===== src/rtl/block_pos_ctrl_if.sv =====
// Button inputs and block-position outputs of block_pos_ctrl.
// The slave modport is the controller side and the master modport is the driver/observer side.
interface block_pos_ctrl_if #(
    parameter int POS_W = 11
);
    logic             left;
    logic             right;
    logic             up;
    logic             down;
    logic             centre;
    logic [POS_W-1:0] blkpos_x;
    logic [POS_W-1:0] blkpos_y;
    logic             pos_upd;
    logic             tick;

    modport slave (
        input  left, right, up, down, centre,
        output blkpos_x, blkpos_y, pos_upd, tick
    );

    modport master (
        output left, right, up, down, centre,
        input  blkpos_x, blkpos_y, pos_upd, tick
    );
endinterface


===== src/rtl/block_pos_ctrl.sv =====
// Block position controller: synchronises and debounces five buttons, generates a step tick,
// and moves, saturates and re-centres the block position once per tick.
//   state       | meaning
//   ST_INIT     | hold at home until a tick sees all buttons released
//   ST_RUN      | apply one step per tick; centre re-homes the block
//   ST_RECENTER | hold at home until a tick sees centre released
module block_pos_ctrl #(
    parameter int TICK_DIV   = 1666667,
    parameter int DEB_CYCLES = 1000000,
    parameter int STEP       = 4,
    parameter int X_MIN      = 11,
    parameter int X_MAX      = 1396,
    parameter int Y_MIN      = 11,
    parameter int Y_MAX      = 854,
    parameter int X_HOME     = 700,
    parameter int Y_HOME     = 450,
    parameter int POS_W      = 11
) (
    input logic               clk,
    input logic               rst_n,
    block_pos_ctrl_if.slave   bus
);
    localparam int TW = (TICK_DIV > 1) ? $clog2(TICK_DIV) : 1;
    localparam int DW = (DEB_CYCLES > 1) ? $clog2(DEB_CYCLES) : 1;
    localparam int SW = POS_W + 2;
    localparam int B_L = 0;
    localparam int B_R = 1;
    localparam int B_U = 2;
    localparam int B_D = 3;
    localparam int B_C = 4;

    localparam logic signed [SW-1:0] XMIN_S = SW'(X_MIN);
    localparam logic signed [SW-1:0] XMAX_S = SW'(X_MAX);
    localparam logic signed [SW-1:0] YMIN_S = SW'(Y_MIN);
    localparam logic signed [SW-1:0] YMAX_S = SW'(Y_MAX);
    localparam logic signed [SW-1:0] STEP_S = SW'(STEP);
    localparam logic [POS_W-1:0]     XHOME  = POS_W'(X_HOME);
    localparam logic [POS_W-1:0]     YHOME  = POS_W'(Y_HOME);

    typedef enum logic [1:0] {ST_INIT, ST_RUN, ST_RECENTER} state_e;

    logic [4:0]       raw_btn;
    logic [4:0]       sync1_q, sync2_q, deb_q;
    logic [DW-1:0]    deb_cnt_q [5];
    logic [TW-1:0]    tick_cnt_q;
    logic             tick_q;
    logic             upd_q;
    logic [POS_W-1:0] pos_x_q, pos_y_q;
    logic [POS_W-1:0] pos_x_d, pos_y_d;
    logic signed [SW-1:0] dx, dy, sum_x, sum_y;
    state_e           state_q;

    assign raw_btn = {bus.centre, bus.down, bus.up, bus.right, bus.left};

    always_ff @(posedge clk) begin
        if (!rst_n) begin
            sync1_q <= '0;
            sync2_q <= '0;
            deb_q   <= '0;
            for (int i = 0; i < 5; i++) deb_cnt_q[i] <= '0;
        end else begin
            sync1_q <= raw_btn;
            sync2_q <= sync1_q;
            for (int i = 0; i < 5; i++) begin
                if (sync2_q[i] == deb_q[i]) begin
                    deb_cnt_q[i] <= '0;
                end else if (deb_cnt_q[i] == DW'(DEB_CYCLES - 1)) begin
                    deb_q[i]     <= sync2_q[i];
                    deb_cnt_q[i] <= '0;
                end else begin
                    deb_cnt_q[i] <= deb_cnt_q[i] + DW'(1);
                end
            end
        end
    end

    // Opposing buttons cancel; sums are wide enough that saturation never sees a wrapped value.
    always_comb begin
        dx = '0;
        dy = '0;
        if (deb_q[B_R] && !deb_q[B_L]) dx = STEP_S;
        if (deb_q[B_L] && !deb_q[B_R]) dx = -STEP_S;
        if (deb_q[B_D] && !deb_q[B_U]) dy = STEP_S;
        if (deb_q[B_U] && !deb_q[B_D]) dy = -STEP_S;
        sum_x = $signed({2'b00, pos_x_q}) + dx;
        sum_y = $signed({2'b00, pos_y_q}) + dy;
        pos_x_d = sum_x[POS_W-1:0];
        pos_y_d = sum_y[POS_W-1:0];
        if (sum_x < XMIN_S) pos_x_d = POS_W'(X_MIN);
        if (sum_x > XMAX_S) pos_x_d = POS_W'(X_MAX);
        if (sum_y < YMIN_S) pos_y_d = POS_W'(Y_MIN);
        if (sum_y > YMAX_S) pos_y_d = POS_W'(Y_MAX);
    end

    always_ff @(posedge clk) begin
        if (!rst_n) begin
            tick_cnt_q <= '0;
            tick_q     <= 1'b0;
            upd_q      <= 1'b0;
            pos_x_q    <= XHOME;
            pos_y_q    <= YHOME;
            state_q    <= ST_INIT;
        end else begin
            tick_q     <= (tick_cnt_q == TW'(TICK_DIV - 1));
            tick_cnt_q <= (tick_cnt_q == TW'(TICK_DIV - 1)) ? '0 : tick_cnt_q + TW'(1);
            upd_q      <= 1'b0;
            if (tick_q) begin
                case (state_q)
                    ST_INIT: begin
                        if (deb_q == '0) state_q <= ST_RUN;
                    end
                    ST_RUN: begin
                        if (deb_q[B_C]) begin
                            pos_x_q <= XHOME;
                            pos_y_q <= YHOME;
                            upd_q   <= (pos_x_q != XHOME) || (pos_y_q != YHOME);
                            state_q <= ST_RECENTER;
                        end else begin
                            pos_x_q <= pos_x_d;
                            pos_y_q <= pos_y_d;
                            upd_q   <= (pos_x_d != pos_x_q) || (pos_y_d != pos_y_q);
                        end
                    end
                    ST_RECENTER: begin
                        if (!deb_q[B_C]) state_q <= ST_RUN;
                    end
                    default: state_q <= ST_INIT;
                endcase
            end
        end
    end

    assign bus.blkpos_x = pos_x_q;
    assign bus.blkpos_y = pos_y_q;
    assign bus.pos_upd  = upd_q;
    assign bus.tick     = tick_q;
endmodule


===== src/flat_wrapper.sv =====
// flat-port wrapper written by rule: the top's interface ports become plain ports
module block_pos_ctrl_flat 
#(
    parameter int TICK_DIV   = 1666667,
    parameter int DEB_CYCLES = 1000000,
    parameter int STEP       = 4,
    parameter int X_MIN      = 11,
    parameter int X_MAX      = 1396,
    parameter int Y_MIN      = 11,
    parameter int Y_MAX      = 854,
    parameter int X_HOME     = 700,
    parameter int Y_HOME     = 450,
    parameter int POS_W      = 11
)
  (clk, rst_n, bus_left, bus_right, bus_up, bus_down, bus_centre, bus_blkpos_x, bus_blkpos_y, bus_pos_upd, bus_tick);
  block_pos_ctrl_if #(.POS_W(POS_W)) bus_i ();
  input logic clk;
  input logic rst_n;
  input wire logic [$bits(bus_i.left)-1:0] bus_left;
  input wire logic [$bits(bus_i.right)-1:0] bus_right;
  input wire logic [$bits(bus_i.up)-1:0] bus_up;
  input wire logic [$bits(bus_i.down)-1:0] bus_down;
  input wire logic [$bits(bus_i.centre)-1:0] bus_centre;
  output wire logic [$bits(bus_i.blkpos_x)-1:0] bus_blkpos_x;
  output wire logic [$bits(bus_i.blkpos_y)-1:0] bus_blkpos_y;
  output wire logic [$bits(bus_i.pos_upd)-1:0] bus_pos_upd;
  output wire logic [$bits(bus_i.tick)-1:0] bus_tick;
  assign bus_i.left = bus_left;
  assign bus_i.right = bus_right;
  assign bus_i.up = bus_up;
  assign bus_i.down = bus_down;
  assign bus_i.centre = bus_centre;
  assign bus_blkpos_x = bus_i.blkpos_x;
  assign bus_blkpos_y = bus_i.blkpos_y;
  assign bus_pos_upd = bus_i.pos_upd;
  assign bus_tick = bus_i.tick;
  block_pos_ctrl #(.TICK_DIV(TICK_DIV), .DEB_CYCLES(DEB_CYCLES), .STEP(STEP), .X_MIN(X_MIN), .X_MAX(X_MAX), .Y_MIN(Y_MIN), .Y_MAX(Y_MAX), .X_HOME(X_HOME), .Y_HOME(Y_HOME), .POS_W(POS_W)) u_core (.clk(clk), .rst_n(rst_n), .bus(bus_i));
endmodule

===== config.mk =====
export PLATFORM = ihp-sg13g2
export DESIGN_NAME = block_pos_ctrl_flat
export DESIGN_NICKNAME = d
export VERILOG_FILES = /design/src/rtl/block_pos_ctrl_if.sv /design/src/rtl/block_pos_ctrl.sv /design/src/flat_wrapper.sv
export SDC_FILE = /design/constraint.sdc
export NUM_CORES = 1
export LEC_CHECK = 0
export ABC_CLOCK_PERIOD_IN_PS = 4600
export BUFFER_PORTS_ARGS = -buffer_cell sg13g2_buf_1
export CORE_MARGIN = 30
export CORE_UTILIZATION = 57
export CTS_CLUSTER_DIAMETER = 80
export CTS_CLUSTER_SIZE = 7
export DETAILED_ROUTE_END_ITERATION = 16
export GPL_ROUTABILITY_DRIVEN = 0
export GPL_TIMING_DRIVEN = 0
export PLACE_DENSITY_LB_ADDON = 0.12
export SLEW_MARGIN = 20
export SYNTH_ARGS = -nofsm -noshare
export SYNTH_HDL_FRONTEND = slang
export SYNTH_SLANG_ARGS = --single-unit

===== constraint.sdc =====
create_clock -name clk -period 4.6 [get_ports clk]
set_clock_uncertainty 0.05 [all_clocks]
set_input_delay 0.92 -clock clk [delete_from_list [all_inputs] [get_ports clk]]
set_output_delay 0.92 -clock clk [all_outputs]
set_load 0.05 [all_outputs]

==> flow_metrics.tcl, run 1 <==
set metrics [dict create \
    htree_levels 5 \
    rsz0062_at_grt "false" \
    r2r_cells 16 \
    port_buffers 28 \
    holdPathEnd "u_core.sync2_q[1]" \
    die-height_microns 231 \
    relSlewSlack_pct 85.4 \
    cts.path.max_buffers 3 \
    worstSetupPathType "register to register" \
    n_tap_cell 0 \
    yosysTopAreaCell "dfrbpq_1" \
    setup_tns_ps 0 \
    period_share_pct 57.2 \
    drv_cap 0 \
    finalHoldViolCount 0 \
    cp_max_fo 8 \
    fin_crit_ps 2630 \
    cts.sinks 161 \
    dieArea_sq_um 53400 \
    viasPerCell 5.55 \
    hold_start "u_core.sync1_q[1]" \
    detailed_place_hpwl_microns 21000 \
    start_kind "register" \
    cts.clk_slew.worst_paths_ps 30 \
    wl_metal3_microns 11700 \
    metal4_length_microns 728 \
    setup_ws_ps 1970 \
    yosysWarningCount 1 \
    synthFlopType "dfrbpq_1" \
    ant_nets 0 \
    power_leakage_nw 672 \
    cts_hold_buf 0 \
    r2r_slack_ps 1970 \
    cts_tree "done" \
    fin_cells 1334 \
    power.internal_mw 2.93 \
    first_pass_iters 4 \
    core_sq_um 29000 \
    synthTopCellsByCount "170 x nor2_1, 161 x dfrbpq_1, 79 x xnor2_1" \
    outcome "finished, violations left" \
    synth.top_cell.area_share_pct 47.3 \
    grt-ovfl-total 0 \
    endpoint_kind "register" \
    layout-drive-gt1-share_pct 7.27 \
    postSynthAreaPerCell_sq_um 15.9 \
    worstPathArrival_ps 2820 \
    clk_latency_ps 370 \
    slew_violations 0 \
    setup_viol_count_final 0 \
    grt_pass1_wl_microns 45100 \
    root_buffer "buf_8" \
    placedCellCount 1284 \
    synth.most_common_cell "nor2_1" \
    post-cts-setup-buffers 0 \
    ys_types 40 \
    reg2reg_to "u_core.bus.pos_upd" \
    r2r_start "u_core.deb_q[3]" \
    route.detailed.drc 0 \
    rows 45 \
    gr-usage-all-layers_pct 6.82 \
    post-place-ws_ps 2060 \
    cts_made_buffers 49 \
    min_path_cells 1 \
    antenna_found_initial 0 \
    ys_seq_area_share_pct 47.3 \
    cp.required_ps 4790 \
    drv_fanout 1 \
    ys_top_cells_by_area "dfrbpq_1 47%, nor2_1 7.4%, xnor2_1 6.9%" \
    p_switching_mw 0.485 \
    area_delta_synth_final_pct 19.2 \
    vias 7403 \
    initial_core_util_pct 57.6 \
    violations "max-fanout violations" \
    clkPwrFrac_pct 43.4 \
    dieWidth_microns 231 \
    io_pins 31 \
    top_layer_used "Metal4" \
    antenna_cells 0 \
    wirelength_microns 27600 \
    pwr-share-comb_pct 1.2 \
    synthesis.area_sq_um 16700 \
    sw_frac_of_total_pct 14.2 \
    synth-seq-cells 161 \
    pwr-share-seq_pct 55.5 \
    vdd_drop_max_uv 1970 \
    worstMarginPinSlew_ps 367 \
    ctsResizeCount 0 \
    final_nets 1342 \
    wl_per_cell_microns 20.7 \
    power_density_nw_per_um2 172 \
    dr.first_iter.drc_count 350 \
    metal2_length_microns 15100 \
    synthCells 1050 \
    grt_pass1_vias 7479 \
    grt_start_max_net_pins 17 \
    hold_path_class "register to register" \
    max_freq_ghz 0.380 \
]
## state kept, by name, indices dropped and copies added (netlist names)
name	count
u_core.deb_q	5
u_core.bus.blkpos_y	10
u_core.state_q	2
u_core.sync2_q	5
u_core.deb_cnt_q	100
u_core.bus.tick	1
u_core.bus.pos_upd	1
u_core.tick_cnt_q	21
u_core.bus.blkpos_x	11
u_core.sync1_q	5
## worst max-delay path, cell delays in order, from the launching register on
cell and delay [ps]:
dfrbpq_1 210, buf_2 110, buf_1 200, nand2b_1 120, buf_4 100, buf_1 170
o21ai_1 100, a221oi_1 200, nand2_1 90, a221oi_1 200, buf_8 130, buf_1 170
nand2_2 150, mux2_1 160, nand3_1 90, nor4_2 170, a21oi_2 90
## final cells by class
| type | count | area (sq um) |
|---|---|---|
| fill | 1422 | 9090 |
| sequential | 161 | 7890 |
| multi-input combinational | 748 | 7610 |
| clock buffer | 49 | 1500 |
| tie | 162 | 1180 |
| buffer | 83 | 875 |
| timing repair buffer | 74 | 537 |
| inverter | 56 | 305 |
| clock inverter | 1 | 5.44 |
## per-stage QoR
step           hold slack [ps]  util (%)  total power [mW]  cell area (sq um)
2_1_floorplan              199         -              1.94              17900
3_3_place_gp               200      62.3              1.94              18100
3_5_place_dp               205      63.4              1.95              18400
4_1_cts                    213      68.6              3.43              19900
5_1_grt                    225      68.6              3.50              19900
6_report                   211      68.6              3.42              19900
## cell usage in the layout, fill, tap and decap left out, drive strengths merged
| master | n |
|---|---|
| and2 | 35 |
| or4 | 4 |
| xnor2 | 79 |
| a22oi | 15 |
| and4 | 22 |
| xor2 | 46 |
| a21oi | 42 |
| nor3 | 22 |
| nor2b | 10 |
| mux2 | 6 |
| dfrbpq | 161 |
| a21o | 12 |
| o21ai | 40 |
| nand3b | 8 |
| nand2 | 77 |
| or2 | 9 |
| inv | 57 |
| or3 | 8 |
| buf | 206 |
| nand4 | 19 |
| a221oi | 15 |
| tielo | 1 |
| nand2b | 28 |
| nor4 | 33 |
| nor2 | 171 |
| tiehi | 161 |
| nand3 | 41 |
| and3 | 6 |
## how the worst max path moves through the flow
stage / start / to / slack, ps
3_5_place_dp: u_core.bus.blkpos_y[2] / u_core.bus.pos_upd / 2060
5_1_grt: u_core.deb_q[3] / u_core.bus.pos_upd / 1800
3_3_place_gp: u_core.bus.blkpos_y[2] / u_core.bus.pos_upd / 2280
2_1_floorplan: u_core.bus.blkpos_y[4] / u_core.bus.pos_upd / 2510
4_1_cts: u_core.deb_q[3] / u_core.bus.pos_upd / 2000
6_report: u_core.deb_q[3] / u_core.bus.pos_upd / 1970
## logic make-up (layout without fill, tap and decap cells)
logic type                Yosys count  after routing  synth area share [%]
AOI/OAI and AO/OA                 124            124                  7.72
and+or+nand+nor                   493            493                  26.3
DFF                               161            161                  47.3
buffers and inverters             139            263                  7.07
other                               2            162                0.0870
xor gates and xnor gates          125            125                  10.9
muxes                               6              6                 0.652
## layer usage
| layer | GRT usage, % | vias up |
|---|---|---|
| Metal5 | 0 | - |
| Metal4 | 0.105 | 0 |
| Metal3 | 10.3 | 149 |
| Metal2 | 17.6 | 3218 |
| Metal1 | - | 4036 |
## power groups by stage
stage	registers [mW]	clock network, mW	logic (mW)
after floorplan	1.91	0	0.0279
after global placement	1.91	0	0.0347
after detailed placement	1.91	0	0.0384
after CTS	1.89	1.50	0.0385
after global routing	1.89	1.56	0.0474
final	1.90	1.48	0.0405
Note: power is estimated with default switching activity, not from simulation.
==> run 2, diff against run 1 <==
--- a/config.mk
+++ b/config.mk
@@ -5,7 +5,8 @@
 export SDC_FILE = /design/constraint.sdc
 export NUM_CORES = 1
 export LEC_CHECK = 0
-export ABC_CLOCK_PERIOD_IN_PS = 4600
+export ABC_AREA = 1
+export ABC_CLOCK_PERIOD_IN_PS = 2650
 export BUFFER_PORTS_ARGS = -buffer_cell sg13g2_buf_1
 export CORE_MARGIN = 30
 export CORE_UTILIZATION = 57
==> constraint.sdc (replaced) <==
create_clock -name clk -period 2.65 [get_ports clk]
set_clock_uncertainty 0.05 [all_clocks]
set_input_delay 0.53 -clock clk [delete_from_list [all_inputs] [get_ports clk]]
set_output_delay 0.53 -clock clk [all_outputs]
set_load 0.05 [all_outputs]
==> flow_metrics.tcl, run 2 <==
set metrics [dict create \
    synth.top_cell.area_share_pct 48.4 \
    power_leakage_nw 631 \
    viasPerCell 5.14 \
    ys_types 34 \
    worstMarginPinSlew_ps 548 \
    first_pass_iters 4 \
    slew_violations 0 \
    final_nets 1425 \
    cts.path.max_buffers 3 \
    layout_common_cells "174 x nor2_1, 161 x tiehi, 160 x dfrbpq_1, 139 x nand2_1, 125 x inv_1" \
    power_density_nw_per_um2 305 \
    antenna_cells 0 \
    cp_max_fo 8 \
    relSlewSlack_pct 78.2 \
    finalHoldViolCount 0 \
    grt_pass1_wl_microns 42500 \
    fin_crit_ps 2440 \
    drv_cap 0 \
    largest_reg_flops 100 \
    yosysTopAreaCell "dfrbpq_1" \
    max_freq_ghz 0.410 \
    dieArea_sq_um 52500 \
    r2r_start "u_core.deb_q[0]" \
    route.detailed.drc 0 \
    ys_top_cells_by_area "dfrbpq_1 48%, nor2_1 7.8%, nor3_1 6.7%" \
    synthTopCellsByCount "174 x nor2_1, 161 x dfrbpq_1, 140 x nand2_1" \
    clk_latency_ps 370 \
    htree_levels 5 \
    metal2_length_microns 14300 \
    area_delta_synth_final_pct 19.3 \
    root_buffer "buf_8" \
    antenna_found_initial 0 \
    final_common_cell "nor2_1" \
    core_sq_um 28000 \
    drv_fanout 1 \
    detailed_place_hpwl_microns 19600 \
    wl_metal3_microns 10400 \
    grt-ovfl-total 0 \
    top_register "u_core.deb_cnt_q" \
    die-height_microns 229 \
    rsz0062_at_grt "false" \
    whs_ps 205 \
    post-place-ws_ps -75.9 \
    rows 44 \
    synth-seq-cells 161 \
    yosysWarningCount 1 \
    layout-drive-gt1-share_pct 17.3 \
    setup_ws_ps 211 \
    grt_pass1_vias 7433 \
    cp-endpoint "u_core.bus.pos_upd" \
    period_share_pct 92.0 \
    synth.most_common_cell "nor2_1" \
    cts_tree "done" \
    vdd_drop_max_uv 10800 \
    gr-usage-all-layers_pct 6.69 \
    port_buffers 28 \
    ant_nets 0 \
    n_fill_cell 1437 \
    metal4_length_microns 690 \
    synthesis.area_sq_um 16300 \
    outcome "finished, violations left" \
    io_pins 31 \
    setup_viol_count_final 0 \
    dr.first_iter.drc_count 274 \
    synthFlopType "dfrbpq_1" \
    r2r_cells 23 \
    r2r_slack_ps 210 \
    cts.sinks 161 \
    hold_path_class "register to register" \
    cts.clk_slew.worst_paths_ps 30 \
    start_kind "register" \
    critPathLaunch "u_core.deb_q[0]" \
    violations "max-fanout violations" \
    cts_made_buffers 49 \
    worstPathArrival_ps 2630 \
    ys_seq_area_share_pct 48.4 \
    grt_start_max_net_pins 17 \
    dieWidth_microns 229 \
    vias 7288 \
    synthCells 1146 \
    endpoint_kind "register" \
    wirelength_microns 25400 \
    reg2reg_to "u_core.bus.pos_upd" \
    worstSetupPathType "register to register" \
    wl_per_cell_microns 17.9 \
    initial_core_util_pct 58.1 \
    cp.required_ps 2840 \
    n_tap_cell 0 \
    postSynthAreaPerCell_sq_um 14.2 \
]
-- run 2: cell families (layout without fill, tap and decap cells) --
group,after synthesis,in the layout,synth area share [%]
DFF,161,161,48.4
and+or+nand+nor,675,675,36.0
xor gates and xnor gates,23,23,2.05
other,2,162,0.0891
AOI/OAI and AO/OA,74,74,4.22
buffers and inverters,211,322,9.25
-- run 2: area by class of cell --
class	count	area, sq um	share of cell area, %
Sequential cell	161	7890	40.6
Multi-Input combinational cell	772	6880	35.4
Clock buffer	49	1500	7.74
Tie cell	162	1180	6.05
Inverter	175	1090	5.60
Timing Repair Buffer	61	464	2.39
Buffer	36	417	2.15
Clock inverter	1	5.44	0.0280
-- run 2: worst min path at each step --
stage / startpoint / to / slack [ps] / cells past startpoint
floorplan: u_core.sync1_q[0] / u_core.sync2_q[0] / 190 / 2
finish: u_core.sync1_q[1] / u_core.sync2_q[1] / 210 / 2
global placement: u_core.sync1_q[0] / u_core.sync2_q[0] / 200 / 2
CTS: u_core.sync1_q[1] / u_core.sync2_q[1] / 200 / 2
global route: bus_up / u_core.sync1_q[2] / 220 / 3
detailed placement: u_core.sync1_q[1] / u_core.sync2_q[1] / 200 / 2
-- run 2: worst max-delay path, stage by stage (launching register included) --
cell and delay [ps]:
dfrbpq_1 210, buf_16 100, nand2_2 80, buf_2 110
buf_2 130, nand2_2 70, nand3_1 130, nand2_2 60
nand3_1 110, nand2_2 60, nand3_1 100, nand3_1 90
buf_8 90, buf_2 120, nor2b_2 130, nand2_2 60
buf_8 80, buf_2 120, nand2_2 70, nor2_1 60
a21oi_2 70, nand3_1 100, nor2b_2 70, a21oi_2 70
-- run 2: what timing repair did --
action / in CTS / in global routing
setup endpoints to repair: 1 / 3
resized for setup: 0 / 10
setup buffers: 1 / 7
hold buffers: 0 / 0
pin swaps: 0 / 2
-- run 2: per-stage QoR --
stage	TNS, ps	utilization, %	std cells	total power, mW	cell area (sq um)
floorplan	0	-	1306	3.36	17400
global placement	0	63.0	1334	3.37	17700
detailed placement	-75.9	63.7	1360	3.38	17800
CTS	0	69.1	1411	5.96	19400
global route	0	69.3	1417	6.10	19400
finish	0	69.3	1417	5.92	19400
-- run 2: where the power goes --
group,switching [mW],internal (mW)
sequential,0.00408,3.28
clock,0.782,1.79
combinational,0.0537,0.0114
total,0.840,5.08
-- run 2: metal layers --
metal	track usage [%]	part of all wire, %	vias to the layer above
Metal5	0	0.19	-
Metal4	0	2.7	7
Metal3	10.3	41	106
Metal2	17.2	56	3048
Metal1	-	-	4127
==> run 3, diff against run 2 <==
==> constraint.sdc (replaced) <==
create_clock -name clk -period 2.65 [get_ports clk]
set_clock_uncertainty 0.05 [all_clocks]
set_input_delay 0.265 -clock clk [delete_from_list [all_inputs] [get_ports clk]]
set_output_delay 0.265 -clock clk [all_outputs]
set_load 0.05 [all_outputs]
==> flow_metrics.tcl, run 3 (synthesized netlist as in run 2, its figures left out) <==
set metrics [dict create \
    n_fill_cell 1432 \
    drv_fanout 1 \
    relSlewSlack_pct 78.0 \
    worstPathCellList "buf_16, nand2_2, buf_2, buf_2, nand2_2, nand3_1, nand2_2, nand3_1, nand2_2, nand3_1, nand3_1, buf_8, buf_2, nor2b_2, nand2_2, buf_8, buf_2, nand2_2, nor2_1, a21oi_2, nand3_1, nor2b_2, a21oi_2" \
    start_kind "register" \
    metal4_length_microns 522 \
    top_register "u_core.deb_cnt_q" \
    power_density_nw_per_um2 304 \
    hold_path_class "primary input to register" \
    vdd_drop_max_uv 10800 \
    grt-ovfl-total 0 \
    cts.clk_slew.worst_paths_ps 30 \
    initial_core_util_pct 58.1 \
    vias 7288 \
    setup_viol_count_final 0 \
    antenna_cells 0 \
    wl_metal3_microns 10500 \
    htree_levels 5 \
    wl_per_cell_microns 17.9 \
    cts_made_buffers 49 \
    violations "max-fanout violations" \
    clk_latency_ps 370 \
    first_pass_iters 4 \
    root_buffer "buf_8" \
    pwr-share-comb_pct 1.2 \
    die-height_microns 229 \
    antenna_found_initial 0 \
    period_share_pct 91.8 \
    route.detailed.drc 0 \
    post-place-ws_ps -75.9 \
    grt_start_max_net_pins 17 \
    detailed_place_hpwl_microns 19600 \
    power.internal_mw 5.09 \
    port_buffers 28 \
    worstMarginPinSlew_ps 552 \
    layout_common_cells "174 x nor2_1, 161 x tiehi, 160 x dfrbpq_1, 139 x nand2_1, 125 x inv_1" \
    final_nets 1429 \
    p_switching_mw 0.841 \
    dieWidth_microns 229 \
    sw_frac_of_total_pct 14.2 \
    slew_violations 0 \
    cp_max_fo 8 \
    viasPerCell 5.13 \
    largest_reg_flops 100 \
    worstSetupPathType "register to register" \
    clkPwrFrac_pct 43.4 \
    worstPathArrival_ps 2630 \
    grt_pass1_vias 7453 \
    rows 44 \
    critical-path-max-stage-delay_ps 210 \
    drv_cap 0 \
    core_sq_um 28000 \
    pwr-share-seq_pct 55.5 \
    gr-usage-all-layers_pct 6.68 \
    top_layer_used "Metal4" \
    final_common_cell "nor2_1" \
    rsz0062_at_grt "false" \
    dpl-instance-area_sq_um 17800 \
    cpMaxStageDelayCell "dfrbpq_1" \
    metal2_length_microns 14500 \
    outcome "finished, violations left" \
    area_delta_synth_final_pct 19.7 \
    final_area_sq_um 19500 \
    endpoint_kind "register" \
    power_leakage_nw 629 \
    cts_tree "done" \
    whs_ps 17.6 \
    max_freq_ghz 0.411 \
    cts.path.max_buffers 3 \
    dr.first_iter.drc_count 276 \
    io_pins 31 \
    dieArea_sq_um 52500 \
    wirelength_microns 25500 \
    finalHoldViolCount 0 \
    cp.required_ps 2840 \
    layout-drive-gt1-share_pct 17.2 \
    setup_ws_ps 218 \
    fin_crit_ps 2430 \
    cts.sinks 161 \
    crit_top_cell "nand2_2" \
    ant_nets 0 \
    grt_pass1_wl_microns 42500 \
    n_tap_cell 0 \
]
## run 3: cell types whose count changed in the layout (fill, tap and decap cells not counted), sizes merged
| cell | change |
|---|---|
| dlygate4sd3 | +4 |
## run 3: area by class of cell
class,count,area [sq um],area share [%]
sequential,161,7890,40.5
multi-input combinational,772,6880,35.3
clock buffer,49,1500,7.72
tie,162,1180,6.03
inverter,175,1090,5.58
timing repair buffer,65,530,2.72
buffer,36,417,2.14
clock inverter,1,5.44,0.0279
## run 3: what timing repair did
action	4_1_cts	5_1_grt
setup buffers	1	7
cloned	0	0
hold endpoints to repair	4	0
pin swaps	0	2
hold buffers	4	0
endpoints found under the setup margin	1	3
resized for setup	0	10
## run 3: path summary, 6_finish.rpt
check / startpoint / slack [ps] / cells past startpoint / to
worst min-delay path: bus_right / 20 / 3 / u_core.sync1_q[1]
worst max register to register: u_core.deb_q[0] / 220 / 23 / u_core.bus.pos_upd
worst min register to register: u_core.sync1_q[1] / 210 / 2 / u_core.sync2_q[1]
worst max-delay path: u_core.deb_q[0] / 220 / 23 / u_core.bus.pos_upd
## run 3: critical path, delay by kind of cell, from the launching register on
| kind | cells | cell delay, ps |
|---|---|---|
| and+or+nand+nor | 14 | 1190 |
| AOI/OAI and AO/OA | 2 | 140 |
| buffers and inverters | 7 | 740 |
| DFF | 1 | 210 |
## run 3: power groups by stage
stage	Sequential (mW)	Combinational, mW	Clock [mW]
after floorplan	3.31	0.0455	0
after global placement	3.31	0.0568	0
after detailed placement	3.31	0.0620	0
after CTS	3.29	0.0661	2.62
after global routing	3.29	0.0811	2.73
final	3.29	0.0692	2.57
## run 3: through the flow
stage                     cells  util (%)  TNS, ps  power [mW]
after global routing       1421      69.6        0        6.10
after CTS                  1415      69.3        0        5.97
final                      1421      69.6        0        5.93
after floorplan            1306         -        0        3.36
after global placement     1334      63.0        0        3.37
after detailed placement   1360      63.7    -75.9        3.38
## run 3: metal layers
| layer | vias up | global-route usage, % |
|---|---|---|
| Metal2 | 3058 | 17.2 |
| Metal4 | 0 | 0 |
| Metal1 | 4130 | - |
| Metal3 | 100 | 10.3 |
| Metal5 | - | 0 |
